**src/rtl/muldiv_hilo_unit.sv**
```systemverilog
// Iterative multiply/divide unit that owns the HI/LO registers.
// Signed operands are reduced to magnitudes at start and sign-corrected in the FIX cycle.
module muldiv_hilo_unit #(
  parameter int          WIDTH     = 32,
  parameter logic [31:0] DIV0_QUOT = 32'hFFFF_FFFF
) (
  input  logic             clk,
  input  logic             rst,
  input  logic             start,
  input  logic [1:0]       op,
  input  logic [WIDTH-1:0] rs,
  input  logic [WIDTH-1:0] rt,
  input  logic             mthi,
  input  logic             mtlo,
  input  logic [WIDTH-1:0] wdata,
  output logic [WIDTH-1:0] hi,
  output logic [WIDTH-1:0] lo,
  output logic             busy,
  output logic             done,
  output logic             div_by_zero
);

  typedef enum logic [1:0] {
    ST_IDLE = 2'd0,
    ST_RUN  = 2'd1,
    ST_FIX  = 2'd2
  } state_t;

  function automatic logic [31:0] neg32(input logic [31:0] x);
    return ~x + 32'd1;
  endfunction

  function automatic logic [63:0] neg64(input logic [63:0] x);
    return ~x + 64'd1;
  endfunction

  state_t      state_r, state_nxt_s;
  logic [4:0]  cnt_r;
  logic [1:0]  op_r;
  logic        neg_res_r, neg_rem_r;
  logic [31:0] rs_orig_r, opnd_r, rem_r;
  logic [63:0] acc_r;
  logic [31:0] hi_r, lo_r;
  logic        busy_r, done_r, dbz_r;

  logic        accept_s, sgn_a_s, sgn_b_s, div0_s;
  logic [31:0] mag_a_s, mag_b_s, div_rem_s, quo_fix_s, rem_fix_s;
  logic [32:0] mul_sum_s, rem_sh_s, diff_s;
  logic [63:0] prod_fix_s;

  // Operand capture: signs only matter for MULT/DIV (op[0]=0).
  always_comb begin
    accept_s = (state_r == ST_IDLE) && start;
    sgn_a_s  = ~op[0] && rs[31];
    sgn_b_s  = ~op[0] && rt[31];
    mag_a_s  = sgn_a_s ? neg32(rs) : rs;
    mag_b_s  = sgn_b_s ? neg32(rt) : rt;
  end

  // One shift-add or restoring-subtract step, plus final sign correction.
  always_comb begin
    if (acc_r[0]) begin
      mul_sum_s = {1'b0, acc_r[63:32]} + {1'b0, opnd_r};
    end else begin
      mul_sum_s = {1'b0, acc_r[63:32]};
    end
    rem_sh_s   = {rem_r, acc_r[31]};
    diff_s     = rem_sh_s - {1'b0, opnd_r};
    div_rem_s  = diff_s[32] ? rem_sh_s[31:0] : diff_s[31:0];
    div0_s     = op_r[1] && (opnd_r == 32'd0);
    prod_fix_s = neg_res_r ? neg64(acc_r) : acc_r;
    quo_fix_s  = neg_res_r ? neg32(acc_r[31:0]) : acc_r[31:0];
    rem_fix_s  = neg_rem_r ? neg32(rem_r) : rem_r;
  end

  // Next-state logic.
  always_comb begin
    state_nxt_s = state_r;
    case (state_r)
      ST_IDLE: begin
        if (start) begin
          state_nxt_s = ST_RUN;
        end else begin
          state_nxt_s = ST_IDLE;
        end
      end
      ST_RUN: begin
        if (cnt_r == 5'd31) begin
          state_nxt_s = ST_FIX;
        end else begin
          state_nxt_s = ST_RUN;
        end
      end
      ST_FIX:  state_nxt_s = ST_IDLE;
      default: state_nxt_s = ST_IDLE;
    endcase
  end

  // State register.
  always_ff @(posedge clk or posedge rst) begin
    if (rst) begin
      state_r <= ST_IDLE;
    end else begin
      state_r <= state_nxt_s;
    end
  end

  // Iteration datapath; for divide acc_r[31:0] holds the dividend/quotient.
  always_ff @(posedge clk or posedge rst) begin
    if (rst) begin
      cnt_r     <= 5'd0;
      op_r      <= 2'd0;
      neg_res_r <= 1'b0;
      neg_rem_r <= 1'b0;
      rs_orig_r <= 32'd0;
      opnd_r    <= 32'd0;
      rem_r     <= 32'd0;
      acc_r     <= 64'd0;
    end else if (accept_s) begin
      cnt_r     <= 5'd0;
      op_r      <= op;
      neg_res_r <= sgn_a_s ^ sgn_b_s;
      neg_rem_r <= sgn_a_s;
      rs_orig_r <= rs;
      rem_r     <= 32'd0;
      if (op[1]) begin
        acc_r  <= {32'd0, mag_a_s};
        opnd_r <= mag_b_s;
      end else begin
        acc_r  <= {32'd0, mag_b_s};
        opnd_r <= mag_a_s;
      end
    end else if (state_r == ST_RUN) begin
      cnt_r <= cnt_r + 5'd1;
      if (op_r[1]) begin
        acc_r <= {32'd0, acc_r[30:0], ~diff_s[32]};
        rem_r <= div_rem_s;
      end else begin
        acc_r <= {mul_sum_s, acc_r[31:1]};
      end
    end
  end

  // HI/LO: result at the FIX edge, MTHI/MTLO only when idle and not starting.
  always_ff @(posedge clk or posedge rst) begin
    if (rst) begin
      hi_r <= 32'd0;
      lo_r <= 32'd0;
    end else if (state_r == ST_FIX) begin
      if (div0_s) begin
        hi_r <= rs_orig_r;
        lo_r <= DIV0_QUOT;
      end else if (op_r[1]) begin
        hi_r <= rem_fix_s;
        lo_r <= quo_fix_s;
      end else begin
        hi_r <= prod_fix_s[63:32];
        lo_r <= prod_fix_s[31:0];
      end
    end else if ((state_r == ST_IDLE) && !start) begin
      if (mthi) begin
        hi_r <= wdata;
      end
      if (mtlo) begin
        lo_r <= wdata;
      end
    end
  end

  // Registered status flags.
  always_ff @(posedge clk or posedge rst) begin
    if (rst) begin
      busy_r <= 1'b0;
      done_r <= 1'b0;
      dbz_r  <= 1'b0;
    end else begin
      busy_r <= (state_nxt_s != ST_IDLE);
      done_r <= (state_r == ST_FIX);
      dbz_r  <= (state_r == ST_FIX) && div0_s;
    end
  end

  assign hi          = hi_r;
  assign lo          = lo_r;
  assign busy        = busy_r;
  assign done        = done_r;
  assign div_by_zero = dbz_r;

endmodule

```
**config.mk**
```make
export PLATFORM = ihp-sg13g2
export DESIGN_NAME = muldiv_hilo_unit
export DESIGN_NICKNAME = d
export VERILOG_FILES = /design/src/rtl/muldiv_hilo_unit.sv
export SDC_FILE = /design/constraint.sdc
export NUM_CORES = 1
export LEC_CHECK = 0
export BUFFER_PORTS_ARGS = -buffer_cell sg13g2_buf_4
export CORE_UTILIZATION = 48
export CTS_CLUSTER_DIAMETER = 200
export DETAILED_ROUTE_END_ITERATION = 8
export PLACE_DENSITY = 0.66
export RECOVER_POWER = 100
export SETUP_SLACK_MARGIN = 0.1
export SKIP_CTS_REPAIR_TIMING = 1
export SLEW_MARGIN = 25
export SYNTH_ARGS = -nofsm -noshare
export SYNTH_HDL_FRONTEND = slang
export SYNTH_SLANG_ARGS = --single-unit
```
**constraint.sdc**
```tcl
create_clock -name clk -period 8.2 [get_ports clk]
set_input_delay 2.46 -clock clk [delete_from_list [all_inputs] [get_ports clk]]
set_output_delay 2.46 -clock clk [all_outputs]
set_load 0.01 [all_outputs]
```
==> results.json, run 1 <==
{
  "outcome": "completed",
  "synth_area_mm2": 0.03600,
  "synth_comb_area_leader": "simple AND/OR/NAND/NOR gates",
  "required_ns": 8.37,
  "die_y_um": 308.9,
  "fmax_ghz": 0.1938,
  "rows": 72,
  "rsz0062_at_grt": "no",
  "critPathMaxStageDelay_ns": 0.27,
  "clkPwrFrac_pct": 14.8,
  "ant_nets": 0,
  "metal4_length_um": 8032,
  "power_leakage_nw": 2409,
  "p_per_area_mw_per_mm2": 177.1,
  "yosys_register_bits": 237,
  "dpl_cell_area_mm2": 0.03772,
  "yosysTopAreaCell": "dfrbpq_1",
  "endpoint_kind": "flop",
  "vias": 20400,
  "htree_levels": 3,
  "dr.pass1.iters": 5,
  "swShare_pct": 39.03,
  "antenna_cells": 0,
  "syn_avg_cell_area_um2": 13.29,
  "finalSetupViolCount": 0,
  "final_cell_area_mm2": 0.03908,
  "fin_hold_ws_ns": 0.2803,
  "yosysSeqAreaShare_pct": 32.25,
  "nFillCells": 4301,
  "core_area_mm2": 0.07446,
  "place.gp.congestion": 0.5661,
  "power.switching_mw": 2.701,
  "crit_path_start": "rt[0]",
  "yosysWarnings": 1,
  "synth.top_cell.area_share_pct": 32.25,
  "period_needed_ns": 5.159,
  "pwr-share-comb_pct": 45.8,
  "synthMuxAreaShare_pct": 5.846,
  "syn_inst": 2710,
  "grt_overflow": 0,
  "hpwl_um": 82340,
  "crit_slowest_cell": "nor4_1",
  "worstReg2RegStart": "opnd_r[0]",
  "detail_route.wl_per_cell_um": 34.90,
  "io_pins": 170,
  "placed_cells": 2815,
  "die_w_um": 308.9,
  "synthTopCellsByArea": "dfrbpq_1, o21ai_1, nand2_1, buf_1, xnor2_1",
  "worstMarginPinSlew_ns": 0.7694,
  "initial_utilization_pct": 48.35,
  "startpoint_type": "input port",
  "worstHoldPathType": "reg2reg",
  "yosysUniqueCellTypes": 34,
  "root_buffer": "buf_8",
  "slew_headroom_pct": 69.31,
  "routed_wl_um": 99720,
  "syn-num-nets": 2813,
  "setup_tns_ns": 0,
  "finalHoldViolCount": 0,
  "synth-main-ff-cell": "dfrbpq_1",
  "drive_gt1_share_pct": 4.935,
  "die_area_mm2": 0.09541,
  "portBuffers": 169,
  "post-route-util_pct": 52.49,
  "grtUsageTotal_pct": 13.36,
  "synth-compound-area-share_pct": 16.55,
  "crit_chain": "buf_1 -> nor4_1 -> and4_1 -> nand4_1 -> or3_1 -> nor3_1 -> nand4_1 -> or4_1 -> or4_1 -> nor3_1 -> nand2b_1 -> and2_1 -> xor2_1 -> nor2_1 -> a21oi_1 -> nand2_1 -> a22oi_1",
  "synth_xor_area_share_pct": 9.474,
  "wl_metal2_um": 46330,
  "seqPwrFrac_pct": 39.3,
  "drt_iter0_drc": 1658,
  "antenna_found_initial": 0,
  "path_buf_inv": 1,
  "clkLatencyLatePin_ns": 0.31,
  "fin_crit_sh_pct": 62.91,
  "drcViolationCount": 0,
  "crit_family": "simple AND/OR/NAND/NOR gates",
  "drv_cap": 0,
  "well_tap_count": 0,
  "drv_fanout": 0,
  "synth_commonest_cells": "nand2_1, buf_1, o21ai_1, dfrbpq_1, nor2_1",
  "final_cells": 2857,
  "area_growth_pct": 8.552,
  "grt_pass1_vias": 19380,
  "nNetsFinal": 2959,
  "finalClockSkew_ns": 0.01776,
  "p_int_mw": 4.217,
  "cts_tree": "built",
  "crit_arrival_ns": 5.33,
  "cts_inserted_buffers": 39,
  "min_from": "state_r[1]",
  "yosys.area_share.simple_pct": 25.94,
  "criticalPathCategory": "in2reg",
  "critPathMaxFanout": 6,
  "clock_sinks": 237,
  "grt_pass1_wl_um": 146800,
  "vias_per_cell": 7.140,
  "cts_buffer_depth": 3,
  "metal3_wirelength_um": 45280,
  "grt_max_degree": 9,
  "drv_slew": 0,
  "peakVddDrop_mv": 5.421,
  "synth.most_common_cell": "nand2_1",
  "clk_pin_slew_ns": 0.03
}
worst paths after layout:
path / depth (start not counted) / slack [ns] / end
min in group asynchronous: 2 / 2.67 / rs_orig_r[15]
max in group asynchronous: 8 / 3.97 / hi[20]
setup reg to reg: 20 / 3.50 / rem_r[3]
hold reg to reg: 1 / 0.28 / state_r[1]
hold / removal: 1 / 0.28 / state_r[1]
setup / recovery: 17 / 3.04 / acc_r[29]
worst register-to-register path: stages (launching register included):
cell	delay, ns
dfrbpq_1	0.29
nand2b_1	0.31
a221oi_1	0.29
nor3_1	0.14
a221oi_1	0.22
nand4_1	0.23
nand3_1	0.13
a21oi_1	0.20
a21oi_1	0.23
o21ai_1	0.17
a221oi_1	0.25
nor2_1	0.15
a21o_1	0.18
a221oi_1	0.44
nor2_1	0.27
buf_1	0.19
buf_1	0.19
buf_1	0.18
buf_1	0.18
mux2_1	0.15
or4_1	0.20
power by group through the flow:
stage	logic, mW	clock network [mW]	registers, mW
global route	3.47	1.07	2.77
CTS	3.19	1.03	2.73
finish	3.17	1.03	2.72
global placement	3.09	0	2.73
detailed placement	3.17	0	2.74
floorplan	2.51	0	2.44
layout make-up:
| class | count | area, µm² | share of cell area [%] |
|---|---|---|---|
| multi-input combinational | 1986 | 20750 | 53.10 |
| inverter | 127 | 691.3 | 1.769 |
| timing repair buffer | 465 | 4340 | 11.10 |
| sequential | 237 | 11610 | 29.71 |
| clock buffer | 42 | 1687 | 4.317 |
cells by family (layout without fill, tap and decap cells):
| family | Yosys count | in the layout |
|---|---|---|
| and+or+nand+nor | 1049 | 1049 |
| AOI/OAI and AO/OA | 586 | 586 |
| buffers and inverters | 487 | 634 |
| DFF | 237 | 237 |
| xor gates and xnor gates | 235 | 235 |
| muxes | 116 | 116 |
sequential cells by signal (all words and copies together) (netlist names):
name,cells
cnt_r,5
neg_rem_r,1
opnd_r,32
busy,1
lo,32
op_r,1
neg_res_r,1
rs_orig_r,32
state_r,2
rem_r,32
div_by_zero,1
done,1
hi,32
acc_r,64
layer usage:
layer,track usage [%],up-vias,part of all wire [%]
Metal1,-,9722,-
Metal2,31.30,9670,46
Metal3,21.66,993,45
Metal4,1.477,15,8.1
Metal5,0,-,0.069
per-stage QoR:
stage | power, mW | setup slack, ns
after global placement | 5.818 | 3.022
after floorplan | 4.954 | 1.524
after detailed placement | 5.908 | 2.933
after CTS | 6.939 | 3.254
after global routing | 7.308 | 2.860
final | 6.920 | 3.041
placed cells by master (no fill, tap or decap), types with 41 or more instances in the layout:
| master | Yosys | routed |
|---|---|---|
| a21o_1 | 48 | 48 |
| a21oi_1 | 149 | 151 |
| a221oi_1 | 73 | 73 |
| and2_1 | 48 | 48 |
| buf_1 | 317 | 332 |
| buf_4 | 14 | 98 |
| dfrbpq_1 | 237 | 237 |
| inv_1 | 127 | 127 |
| mux2_1 | 116 | 116 |
| nand2_1 | 318 | 319 |
| nand2b_1 | 41 | 41 |
| nand3_1 | 83 | 83 |
| nor2_1 | 203 | 203 |
| nor3_1 | 63 | 63 |
| nor4_1 | 98 | 102 |
| o21ai_1 | 281 | 281 |
| xnor2_1 | 157 | 157 |
| xor2_1 | 78 | 78 |
Note: power is estimated with default switching activity, not from simulation.
==> run 2, diff against run 1 <==
- clock period: 8.2 -> 5.13 ns (I/O delays scaled with it)
==> results.json, run 2 (synthesis results as in run 1) <==
{
  "required_ns": 5.30,
  "setup_tns_ns": 0,
  "p_per_area_mw_per_mm2": 282.7,
  "clock_sinks": 237,
  "die_area_mm2": 0.09541,
  "ant_nets": 0,
  "nNetsFinal": 2963,
  "period_needed_ns": 4.469,
  "outcome": "completed",
  "rows": 72,
  "startpoint_type": "flop",
  "routed_wl_um": 99600,
  "setup_ws_ns": 0.6614,
  "finalClockSkew_ns": 0.01422,
  "slew_headroom_pct": 52.39,
  "endpoint_kind": "flop",
  "core_area_mm2": 0.07446,
  "detail_route.wl_per_cell_um": 34.81,
  "worstMarginPinSlew_ns": 1.194,
  "worstHoldPathType": "reg2reg",
  "crit_chain": "nor4_1 -> and4_1 -> nand4_1 -> nor4_1 -> nand4_1 -> nor4_1 -> nand4_1 -> or4_1 -> or4_1 -> or4_1 -> or2_1 -> nand2_1 -> nor2_2 -> nor4_2 -> a21oi_1 -> a221oi_1",
  "die_w_um": 308.9,
  "crit_arrival_ns": 4.64,
  "cts_inserted_buffers": 39,
  "power_leakage_nw": 2407,
  "portBuffers": 169,
  "final_cell_mix": "buf_1, nand2_1, o21ai_1, dfrbpq_1, nor2_1",
  "vias_per_cell": 7.098,
  "htree_levels": 3,
  "die_y_um": 308.9,
  "drv_fanout": 0,
  "dr.pass1.iters": 5,
  "initial_utilization_pct": 48.35,
  "top_register": "acc_r",
  "grt_max_degree": 9,
  "well_tap_count": 0,
  "antenna_cells": 0,
  "grtUsageTotal_pct": 13.28,
  "largest_reg_flops": 64,
  "rsz0062_at_grt": "no",
  "root_buffer": "buf_8",
  "crit_family": "simple AND/OR/NAND/NOR gates",
  "vias": 20310,
  "grt_pass1_vias": 19480,
  "grt_pass1_wl_um": 145500,
  "io_pins": 170,
  "antenna_found_initial": 0,
  "fmax_ghz": 0.2238,
  "fin_crit_sh_pct": 87.11,
  "critPathMaxStageDelay_ns": 0.42,
  "finalHoldViolCount": 0,
  "critPathMaxFanout": 7,
  "path_buf_inv": 0,
  "drive_gt1_share_pct": 4.963,
  "drt_iter0_drc": 1661,
  "clk_pin_slew_ns": 0.03,
  "cts_tree": "built",
  "crit_slowest_cell": "nand4_1",
  "grt_overflow": 0,
  "drv_cap": 0,
  "cts_buffer_depth": 3,
  "final_common_cell": "buf_1",
  "area_growth_pct": 8.481,
  "place.gp.congestion": 0.5672,
  "finalSetupViolCount": 0,
  "drcViolationCount": 0,
  "peakVddDrop_mv": 7.033,
  "criticalPathCategory": "reg2reg",
  "drv_slew": 0,
  "clkLatencyLatePin_ns": 0.32,
  "hpwl_um": 82690,
  "dp_slack_ns": 0.7516
}
## run 2: cell count changes in the layout (fill, tap and decap cells not counted), sizes merged
cell	delta
buf	+13
dlygate4sd2	-9
## run 2: tightest hold or removal path: stages, from the launching register on
cell	delay [ns]
dfrbpq_1	0.18
nand2_1	0.04
o21ai_1	0.04
## run 2: layout make-up
class / count / area (µm²)
Clock buffer: 42 / 1687
Timing Repair Buffer: 469 / 4304
Sequential cell: 237 / 11610
Fill cell: 4323 / 35400
Multi-Input combinational cell: 1986 / 20770
Inverter: 127 / 691.3
## run 2: worst paths after layout
kind | slack [ns] | endpoint | from | cells after the start
worst max-delay path | 0.66 | hi[31] | acc_r[1] | 16
worst min-delay path | 0.29 | lo[31] | lo[31] | 2
worst max register to register | 0.66 | hi[31] | acc_r[1] | 16
worst min register to register | 0.29 | lo[31] | lo[31] | 2
max in group asynchronous | 1.96 | rem_r[22] | rst | 7
min in group asynchronous | 1.74 | acc_r[13] | rst | 2
## run 2: metal layers
metal   wire [µm]  part of all wire (%)  GRT usage, %
Metal2      46490                    47         30.66
Metal3      45830                    46         22.25
Metal4       7113                   7.1         1.054
Metal5        174                  0.17             0
## run 2: power breakdown
part | internal [mW] | switching [mW] | total (mW)
combinational | 2.03 | 3.04 | 5.07
sequential | 3.66 | 0.666 | 4.32
clock | 1.05 | 0.600 | 1.65
## run 2: per-stage QoR
stage	utilization [%]	instances	hold slack (ns)	power, mW	cell area [µm²]
finish	52.45	2861	0.2905	11.04	39060
floorplan	-	2710	0.2631	7.895	36010
global route	52.45	2861	0.3099	11.66	39060
global placement	50.70	2819	0.2859	9.315	37750
CTS	52.97	2861	0.2989	11.08	39440
detailed placement	50.70	2819	0.2919	9.434	37750
